### src/rtl/sub_chunked_if.sv
// sub_chunked_if -- bus bundle for the chunk-serial subtractor.
//
// Purpose: groups the operation handshake and chunk data of sub_chunked.
// Parameter W is the chunk width and must equal N/CC of the attached block.
//
// Handshake: start is a request with no ready; it is taken as chunk 0
// whenever the block is idle (busy=0). This includes the cycle in which
// done=1. While busy=1 the block samples a/b every cycle and ignores start.
// c_valid marks a fresh result chunk on c. c holds its value otherwise.
//
// Signals:
//   start      master->slave  begin an operation (this cycle carries chunk 0)
//   a, b       master->slave  minuend / subtrahend chunk, LS chunk first
//   c          slave->master  registered difference chunk
//   c_valid    slave->master  c carries a new chunk this cycle
//   busy       slave->master  block is sampling chunks 1..CC-1
//   done       slave->master  one-cycle pulse with the final chunk on c
//   borrow_out slave->master  final borrow (A < B); only with SUB_BORROW_OUT_EN
//   state_dbg  slave->master  FSM state for debug (0 = IDLE, 1 = BUSY)
interface sub_chunked_if #(
  parameter int W = 4
) ();
  logic         start;
  logic [W-1:0] a;
  logic [W-1:0] b;
  logic [W-1:0] c;
  logic         c_valid;
  logic         busy;
  logic         done;
`ifdef SUB_BORROW_OUT_EN
  logic         borrow_out;
`endif
  logic         state_dbg;

  modport master (
    output start, a, b,
`ifdef SUB_BORROW_OUT_EN
    input  borrow_out,
`endif
    input  c, c_valid, busy, done, state_dbg
  );

  modport slave (
    input  start, a, b,
`ifdef SUB_BORROW_OUT_EN
    output borrow_out,
`endif
    output c, c_valid, busy, done, state_dbg
  );
endinterface

### src/rtl/sub_chunked.sv
// sub_chunked -- N-bit subtractor that works on W = N/CC bit chunks, one
// chunk per clock, least significant chunk first. A borrow bit is carried
// between chunks. Each result chunk appears on c one cycle after its
// operands are sampled.
//
// Ports:
//   clk  single clock, rising edge
//   rst  synchronous, active-high reset
//   bus  sub_chunked_if.slave (start, a, b, c, c_valid, busy, done,
//        state_dbg, and borrow_out when enabled)
//
// Parameters: N (total width, default 128), CC (cycles per operation,
// default 32). N must be a multiple of CC.
//
// Build option: define SUB_BORROW_OUT_EN to add the registered borrow_out
// output. It is loaded with the borrow of the final chunk, so it is 1
// exactly when A < B.
module sub_chunked #(
  parameter int N  = 128,
  parameter int CC = 32
) (
  input  logic        clk,
  input  logic        rst,
  sub_chunked_if.slave bus
);
  localparam int W  = N / CC;
  localparam int CW = (CC > 1) ? $clog2(CC) : 1;

  typedef enum logic {IDLE = 1'b0, BUSY = 1'b1} state_t;

  state_t        state_q, state_d;
  logic [CW-1:0] cnt_q, cnt_d;
  logic          borrow_q, borrow_d;
  logic [W-1:0]  c_q, c_d;
  logic          c_valid_q, c_valid_d;
  logic          done_q, done_d;
`ifdef SUB_BORROW_OUT_EN
  logic          bo_q, bo_d;
`endif

  logic          borrow_in;
  logic [W:0]    diff_ext;

  // One extra bit on top captures the borrow. The top bit is 1 exactly
  // when a < b + borrow_in.
  assign diff_ext = {1'b0, bus.a} - {1'b0, bus.b} - {{W{1'b0}}, borrow_in};

  always_comb begin
    state_d   = state_q;
    cnt_d     = cnt_q;
    borrow_d  = borrow_q;
    c_d       = c_q;
    c_valid_d = 1'b0;
    done_d    = 1'b0;
    borrow_in = 1'b0;
`ifdef SUB_BORROW_OUT_EN
    bo_d      = bo_q;
`endif
    case (state_q)
      IDLE: begin
        if (bus.start) begin
          // Chunk 0 always starts with a clear borrow. Any borrow left from
          // an earlier or aborted operation is discarded.
          borrow_in = 1'b0;
          c_d       = diff_ext[W-1:0];
          c_valid_d = 1'b1;
          borrow_d  = diff_ext[W];
          if (CC == 1) begin
            done_d = 1'b1;
`ifdef SUB_BORROW_OUT_EN
            bo_d   = diff_ext[W];
`endif
          end else begin
            cnt_d   = CW'(1);
            state_d = BUSY;
          end
        end
      end
      BUSY: begin
        // start is ignored here. Operands are taken every cycle.
        borrow_in = borrow_q;
        c_d       = diff_ext[W-1:0];
        c_valid_d = 1'b1;
        borrow_d  = diff_ext[W];
        cnt_d     = cnt_q + CW'(1);
        if (cnt_q == CW'(CC - 1)) begin
          state_d = IDLE;
          cnt_d   = '0;
          done_d  = 1'b1;
`ifdef SUB_BORROW_OUT_EN
          bo_d    = diff_ext[W];
`endif
        end
      end
      default: state_d = IDLE;
    endcase
  end

  always_ff @(posedge clk) begin
    if (rst) begin
      state_q   <= IDLE;
      cnt_q     <= '0;
      borrow_q  <= 1'b0;
      c_q       <= '0;
      c_valid_q <= 1'b0;
      done_q    <= 1'b0;
`ifdef SUB_BORROW_OUT_EN
      bo_q      <= 1'b0;
`endif
    end else begin
      state_q   <= state_d;
      cnt_q     <= cnt_d;
      borrow_q  <= borrow_d;
      c_q       <= c_d;
      c_valid_q <= c_valid_d;
      done_q    <= done_d;
`ifdef SUB_BORROW_OUT_EN
      bo_q      <= bo_d;
`endif
    end
  end

  // BUSY spans exactly the cycles in which chunks 1..CC-1 are sampled.
  assign bus.c         = c_q;
  assign bus.c_valid   = c_valid_q;
  assign bus.busy      = (state_q == BUSY);
  assign bus.done      = done_q;
  assign bus.state_dbg = (state_q == BUSY);
`ifdef SUB_BORROW_OUT_EN
  assign bus.borrow_out = bo_q;
`endif
endmodule

### src/flat_wrapper.sv
// flat-port wrapper written by rule: the top's interface ports become plain ports
module sub_chunked_flat 
#(
  parameter int N  = 128,
  parameter int CC = 32
)
  (clk, rst, bus_start, bus_a, bus_b, bus_c, bus_c_valid, bus_busy, bus_done, bus_state_dbg);
  sub_chunked_if #(.W((N / CC))) bus_i ();
  input  logic clk;
  input  logic rst;
  input wire logic [$bits(bus_i.start)-1:0] bus_start;
  input wire logic [$bits(bus_i.a)-1:0] bus_a;
  input wire logic [$bits(bus_i.b)-1:0] bus_b;
  output wire logic [$bits(bus_i.c)-1:0] bus_c;
  output wire logic [$bits(bus_i.c_valid)-1:0] bus_c_valid;
  output wire logic [$bits(bus_i.busy)-1:0] bus_busy;
  output wire logic [$bits(bus_i.done)-1:0] bus_done;
  output wire logic [$bits(bus_i.state_dbg)-1:0] bus_state_dbg;
  assign bus_i.start = bus_start;
  assign bus_i.a = bus_a;
  assign bus_i.b = bus_b;
  assign bus_c = bus_i.c;
  assign bus_c_valid = bus_i.c_valid;
  assign bus_busy = bus_i.busy;
  assign bus_done = bus_i.done;
  assign bus_state_dbg = bus_i.state_dbg;
  sub_chunked #(.N(N), .CC(CC)) u_core (.clk(clk), .rst(rst), .bus(bus_i));
endmodule
### config.mk
export PLATFORM = ihp-sg13g2
export DESIGN_NAME = sub_chunked_flat
export DESIGN_NICKNAME = d
export VERILOG_FILES = /design/src/rtl/sub_chunked_if.sv /design/src/rtl/sub_chunked.sv /design/src/flat_wrapper.sv
export SDC_FILE = /design/constraint.sdc
export NUM_CORES = 1
export LEC_CHECK = 0
export CAP_MARGIN = 10
export CORE_AREA = 20 20 83 86
export DETAILED_ROUTE_END_ITERATION = 16
export DIE_AREA = 0 0 103 106
export DONT_BUFFER_PORTS = 1
export SYNTH_ARGS = -nofsm -noshare
export SYNTH_HDL_FRONTEND = slang
export SYNTH_SLANG_ARGS = --single-unit
export TNS_END_PERCENT = 30
### constraint.sdc
create_clock -name clk -period 1.4 [get_ports clk]
set_clock_uncertainty 0.2 [all_clocks]
set_input_delay 0.07 -clock clk [delete_from_list [all_inputs] [get_ports clk]]
set_output_delay 0.07 -clock clk [all_outputs]
set_load 0.01 [all_outputs]
# After elaboration in Yosys (flattened, before gate mapping)
# Index checks and enable logic that the tools add are counted.
# word_totals
ff_bits	13
in_bits	11
out_inout_bits	8
elab_cells	26
# op_classes
n_addsub	3
n_eq_ne	2
n_mux	13
bitwise	1
reduce_logical	1
# op_table
op	n
$mux W5	2
$pmux W5 S2	1
$pmux W1 S2	4
$pmux W4 S2	1
$add A5 B1 Y5 const B	1
$eq A5 B5 Y1 const B	1
$sub A4 B4 Y5	1
$sub A5 B1 Y5	1
$mux W1	4
$mux W4	1
$ne A2 B2 Y1 const B	1
$reduce_or A2 Y1	1
$not A1 Y1	1

# Logic depth before layout (Yosys ltp)
# Gate-level depths: netlist (run 1).
# depth
ltp_word	5
mapped_depth	6
depth_no_buf	5

# Least setup slack after synthesis (run 1)
# OpenSTA, ideal clock, no wires.
# synth_timing
path_kind	register -> register
from	register u_core.state_q, in the netlist u_core.bus.busy
to	register u_core.borrow_q
setup_ns	0.119
t_arrival_ns	0.778
required_time_ns	1.081
setup_slack_ns	0.303
stages_incl_launch_ff	6
n_path_buf	0
period_less_slack_ns	1.097
cell_sequence	dfrbpq_1 -> nand2_1 -> or3_1 -> a21o_1 -> a221oi_1 -> nand2b_1
# synth_via
elab_chain_len	5
elab_cells_between_ends	6
cone_classes	add/sub (1); eq/ne (1); mux (3); bitwise (1)
# synth_rtl
item	line_no	source
from (decl)	sub_chunked.sv:31	state_t state_q, state_d;
from (signal assigned)	sub_chunked.sv:111	state_q <= state_d;
$not A1 Y1 (no line)	n/a	
$pmux W1 S2	sub_chunked.sv:59	case (state_q)
$sub A5 B1 Y5	sub_chunked.sv:46	assign diff_ext = {1'b0, bus.a} - {1'b0, bus.b} - {{W{1'b0}}, borrow_in};
$mux W1	sub_chunked.sv:61	if (bus.start) begin
$pmux W1 S2	sub_chunked.sv:59	
to (signal assigned)	sub_chunked.sv:113	borrow_q <= borrow_d;
to (decl)	sub_chunked.sv:33	logic borrow_q, borrow_d;
# Parallel ways exist; a longest one is shown, timed or not. The select of a mux whose other input is x is not followed.
# A chain may end at the register's enable or synchronous reset.

# Worst setup path after layout (run 1)
# layout_timing
from	register u_core.state_q, in the netlist u_core.bus.busy
to	register u_core.state_q, in the netlist u_core.bus.busy
# layout_via
elab_chain_len	2
# layout_rtl
item	line_no
$not A1 Y1 (no line)	n/a
$pmux W1 S2 *	sub_chunked.sv:59
# Mark *: on every way between the ends. The rest lies on a longest branch, timed or not.

==> results of run 1 <==
## registers in the layout, indices dropped and copies added (netlist names)
register            count
u_core.bus.c_valid      1
u_core.borrow_q         1
u_core.bus.done         1
u_core.bus.c            4
u_core.cnt_q            5
u_core.bus.busy         1
## placed cells by master, fill, tap and decap left out, types with 5 or more instances in the layout
| cell type | count |
|---|---|
| tiehi | 13 |
| inv_1 | 5 |
| dfrbpq_1 | 11 |
| nand2_1 | 6 |
| nor2b_1 | 5 |
| buf_1 | 6 |
| a21oi_1 | 10 |
| nor2_1 | 14 |
| dlygate4sd3_1 | 6 |
| nand2b_1 | 7 |
| o21ai_1 | 5 |
| nor3_1 | 6 |
## power by group
part | internal (mW) | switching (mW)
sequential | 0.524 | 0.0141
clock | 0.0454 | 0.0796
combinational | 0.0451 | 0.0489
total | 0.615 | 0.143
## layout make-up
| type | count | area [µm²] |
|---|---|---|
| inverters | 4 | 21.8 |
| flip-flops and latches | 13 | 640 |
| tie cells | 13 | 94.3 |
| multi-input cells | 72 | 679 |
| fillers | 241 | 2150 |
| repair buffers | 13 | 156 |
| clock inverters | 1 | 5.44 |
| clock buffers | 3 | 27.2 |
## path summary, 6_finish.rpt
kind / from / end / slack [ns] / cells past startpoint
worst min register to register: u_core.cnt_q[4] / u_core.bus.done / 0.12 / 2
worst max-delay path: u_core.bus.busy / u_core.bus.busy / 0.16 / 6
worst max register to register: u_core.bus.busy / u_core.bus.busy / 0.16 / 6
worst min-delay path: bus_b[0] / u_core.bus.c[1] / -0.03 / 5
## through the flow
stage / hold slack [ns] / instances
after detailed placement: -0.0681 / 104
after global placement: -0.0685 / 104
after global routing: 0.0101 / 119
after CTS: 0.00891 / 116
after floorplan: -0.0667 / 106
final: -0.0254 / 119
## critical path, cell delays in order (launching register included)
cell	delay [ns]
dfrbpq_2	0.21
buf_1	0.09
buf_1	0.17
inv_1	0.11
nor3_1	0.15
nand2_1	0.11
and2_1	0.09
## layer usage
metal / wire length [µm] / share of wire [%]
Metal5: 0 / 0
Metal2: 1400 / 56
Metal4: 38 / 1.5
Metal3: 1080 / 43
## logic make-up (layout without fill, tap and decap cells)
group / after synthesis / count (layout)
AND/OR/NAND/NOR: 51 / 51
AO/OA/AOI/OAI: 18 / 18
flip-flops: 13 / 13
buffers and inverters: 8 / 21
XOR/XNOR: 3 / 3
other: 1 / 13
## repair_timing
action,in CTS,in global routing
endpoints found under the hold margin,13,0
setup endpoints to repair,0,2
hold buffers,8,0
gates resized for setup,0,3
setup buffers,0,2
==> run metrics, run 1 <==
Synth top cells by count nor2_1 (14), dfrbpq_1 (13), a21oi_1 (10); IO Port Bufs 0; critical path type flip-flop to flip-flop; Crit Path Max Fanout 8; PnR Total Power 758 µW; largest net degree at the start of global routing 15; ant diodes 0; Rel. slew slack 92.7%; Area Overhead vs Synth 18.1%; CTS tree built; PnR worst setup slack 0.161 ns; failing checks hold timing; GRT overflow 0; largest family of logic cells by synthesized area simple AND/OR/NAND/NOR gates; share of cells above drive strength 1 6.72%; post-synthesis compound-gate area fraction 12.7%; Clock Tree Buf Depth 2; wire per inst 21.1 µm; die span in y 106 µm; Top FF cell, synth dfrbpq_1; VDD IR max 2.77 mV; WP data required 1.28 ns; Fin Hold WS -0.0254 ns; Min-Delay Path Class primary input to flip-flop; Cell Pwr Density 467 mW/mm²; clock slew at reported path FFs 0.08 ns; dpl cell area 0.00145 mm²; Final period util 88.5%; CP startpoint kind flip-flop; Core Rows 16; most frequent cell after synthesis nor2_1; post-synthesis xor/xnor area fraction 3.17%; Post-Synthesis Cells 94; Metal3 usage 4.94%; num tapcells 0; Core Region 0.00377 mm²; gr busiest metal Metal2; setup TNS 0 ns; DRT iter0 DRCs 20; antenna violations before repair 0; Fin. Hold Viols 1; GP Congestion 0.489; final core occ 43.0%; post-synth top area share 46.3%; Metal4 global-route usage 0%; Cell Area, Synth 0.00138 mm²; H-tree depth 1; Synth area leaders dfrbpq_1 (46%), nor2_1 (7.4%), a21oi_1 (6.6%); synthesis-stage register bit count 13; Leakage Power 139 nW; Metal2 Use GR 9.79%; drt first pass iters 4; status finished, violations left; Num CTS Buffers 3; Final min period 1.24 ns; # DRC 0; worst skew pair latency 0.18 ns; nets@finish 131; Crit path arrival time 1.12 ns; post-synthesis mux area share 0%; Vias 670; final wirelength 2510 µm; post-synth cell types 26; vias per cell 5.63; Critical Path Sink Type flip-flop; final setup vio count 0; global-route wire length before repair 4100 µm; max-fanout violation count 0; Fmax 0.807 GHz; vias in the first global route 681; Initial Util 36.4%; die area 0.0109 mm²; remaining antenna violation count 0; dpl hpwl 1800 µm; RSZ-0062 raised after global routing false; clock sinks 13; area leader, netlist dfrbpq_1; worst-margin pin slew 0.182 ns; number of I/O pins 19; post-synthesis sequential area ratio 46.3%; Yosys Warn Count 1; fin. max-slew vios 0; Clock Tree Root buf_2; Max Cap Viol 0; Die W 103 µm; post-synthesis simple-gate area fraction 33.5%; synthesized area per cell 14.6 µm²; pre-CTS setup slack 0.236 ns; Total GRT Usage 3.50%; Design Area, Final 0.00162 mm²
Note: power is estimated with default switching activity, not from simulation.
==> run 2: changes to the inputs <==
- PLACE_DENSITY: default -> 0.58
==> run 2 against run 1 <==
The flow now finishes without violations. Non-clock buffer count up 2. Clock-buffer cell count did not move. First-iteration DRC count increased by 95%. Core utilization rose by 1.3 points. Highest routed layer unchanged. Routed wire length fell by 5.9%. Critical endpoint is now u_core.borrow_q.
==> run metrics, run 2 (synthesis results as in run 1) <==
vias in the first global route 627; Internal 618 µW; global-route wire length before repair 3900 µm; Min-Delay Path Class primary input to flip-flop; vias per cell 5.34; Metal3 usage 5.17%; final wirelength 2360 µm; Total GRT Usage 3.28%; max-fanout violation count 0; remaining antenna violation count 0; drt first pass iters 4; critical path type primary input to flip-flop; clock slew at reported path FFs 0.08 ns; FF-to-FF Start u_core.bus.busy; Area Overhead vs Synth 21.6%; GP Congestion 0.482; wire per inst 19.5 µm; VDD IR max 4.03 mV; Num CTS Buffers 3; Largest Register u_core.cnt_q; H-tree depth 1; switching power as a share of total power 18.4%; PnR Total Power 757 µW; Crit Path Max Fanout 3; CP startpoint kind primary input; combinational fraction of design power 12.6%; Metal3 WL 1030 µm; setup TNS 0 ns; WP data required 1.27 ns; num tapcells 0; Crit path arrival time 1.20 ns; share of cells above drive strength 1 4.96%; number of I/O pins 19; HP Start bus_a[2]; antenna violations before repair 0; Die W 103 µm; Clock Tree Buf Depth 2; DRT iter0 DRCs 39; launch point of the worst path bus_b[2]; largest net degree at the start of global routing 15; Clock Power Share 16.4%; die area 0.0109 mm²; worst skew pair latency 0.18 ns; Metal2 Use GR 8.46%; Final period util 95.3%; Max Cap Viol 0; Metal4 global-route usage 0%; most common cell after layout, fill and taps aside nor2_1; worst-margin pin slew 0.176 ns; CP cell instances dlygate4sd3_1 -> nand2b_1 -> dlygate4sd3_1 -> a221oi_1 -> nand2b_1; gr busiest metal Metal2; Post-CTS Setup Inserts 0; # DRC 0; Final min period 1.33 ns; Clock Tree Root buf_2; Metal2 WL 1320 µm; IO Port Bufs 0; worst-path cell with the longest stage delay dlygate4sd3_1; Core Rows 16; Cell Pwr Density 453 mW/mm²; Initial Util 36.4%; Critical Path Max Stage Delay 0.42 ns; Seq pwr share 71.1%; CTS tree built; Critical Path Sink Type flip-flop; clock sinks 13; dpl hpwl 1740 µm; dpl cell area 0.00145 mm²; most frequent cells in the layout nor2_1 (14), dfrbpq_1 (13), tiehi (13), dlygate4sd3_1 (11), a21oi_1 (10); Largest register FFs 5; status completed; Fmax 0.749 GHz; Design Area, Final 0.00167 mm²; Core Region 0.00377 mm²; fin. max-slew vios 0; RSZ-0062 raised after global routing false; routed length on Metal4 17 µm; Rel. slew slack 93.0%; nets@finish 133; final setup vio count 0; die span in y 106 µm; Psw 139 µW; GRT overflow 0; Vias 646; Leakage Power 138 nW; ant diodes 0; Fin. Hold Viols 0
## run 2: layout make-up
| type | instances | area (µm²) |
|---|---|---|
| clock buffers | 3 | 27.2 |
| clock inverters | 1 | 5.44 |
| fillers | 237 | 2100 |
| inverters | 4 | 21.8 |
| multi-input cells | 72 | 679 |
| flip-flops and latches | 13 | 637 |
| tie cells | 13 | 94.3 |
| repair buffers | 15 | 209 |
## run 2: worst paths after layout
check / to / slack (ns) / cells after the start
setup / recovery: u_core.borrow_q / 0.07 / 5
hold / removal: u_core.bus.c[3] / 0.02 / 4
setup reg to reg: u_core.cnt_q[2] / 0.07 / 4
hold reg to reg: u_core.bus.done / 0.11 / 2
## run 2: worst max-delay path: cells and delay by family
family / cells / cell delay [ns]
buffers and inverters: 2 / 0.79
AOI/OAI and AO/OA: 1 / 0.16
and+or+nand+nor: 2 / 0.17
## run 2: stage by stage
step	util, %	setup slack (ns)	std cells	hold slack, ns
5_1_grt	44.3	0.00141	121	0.0132
3_3_place_gp	38.3	0.241	104	-0.0667
6_report	44.3	0.0652	121	0.0182
3_5_place_dp	38.3	0.216	104	-0.0653
4_1_cts	43.9	0.0663	119	0.0117
2_1_floorplan	-	0.303	106	-0.0667
## run 2: power groups by stage
stage | registers, mW | logic [mW] | clock network [mW]
2_1_floorplan | 0.545 | 0.0641 | 0
3_3_place_gp | 0.550 | 0.0701 | 0
3_5_place_dp | 0.550 | 0.0701 | 0
4_1_cts | 0.539 | 0.0937 | 0.128
5_1_grt | 0.539 | 0.108 | 0.143
6_report | 0.538 | 0.0953 | 0.124
## run 2: routing by layer
| metal | share of wire, % | vias up |
|---|---|---|
| Metal1 | - | 366 |
| Metal2 | 56 | 272 |
| Metal3 | 44 | 8 |
| Metal4 | 0.72 | 0 |
| Metal5 | 0 | - |
## run 2: timing repair
action / in CTS / in global routing
hold buffers: 11 / 0
resized for setup: 0 / 0
endpoints found under the hold margin: 13 / 0
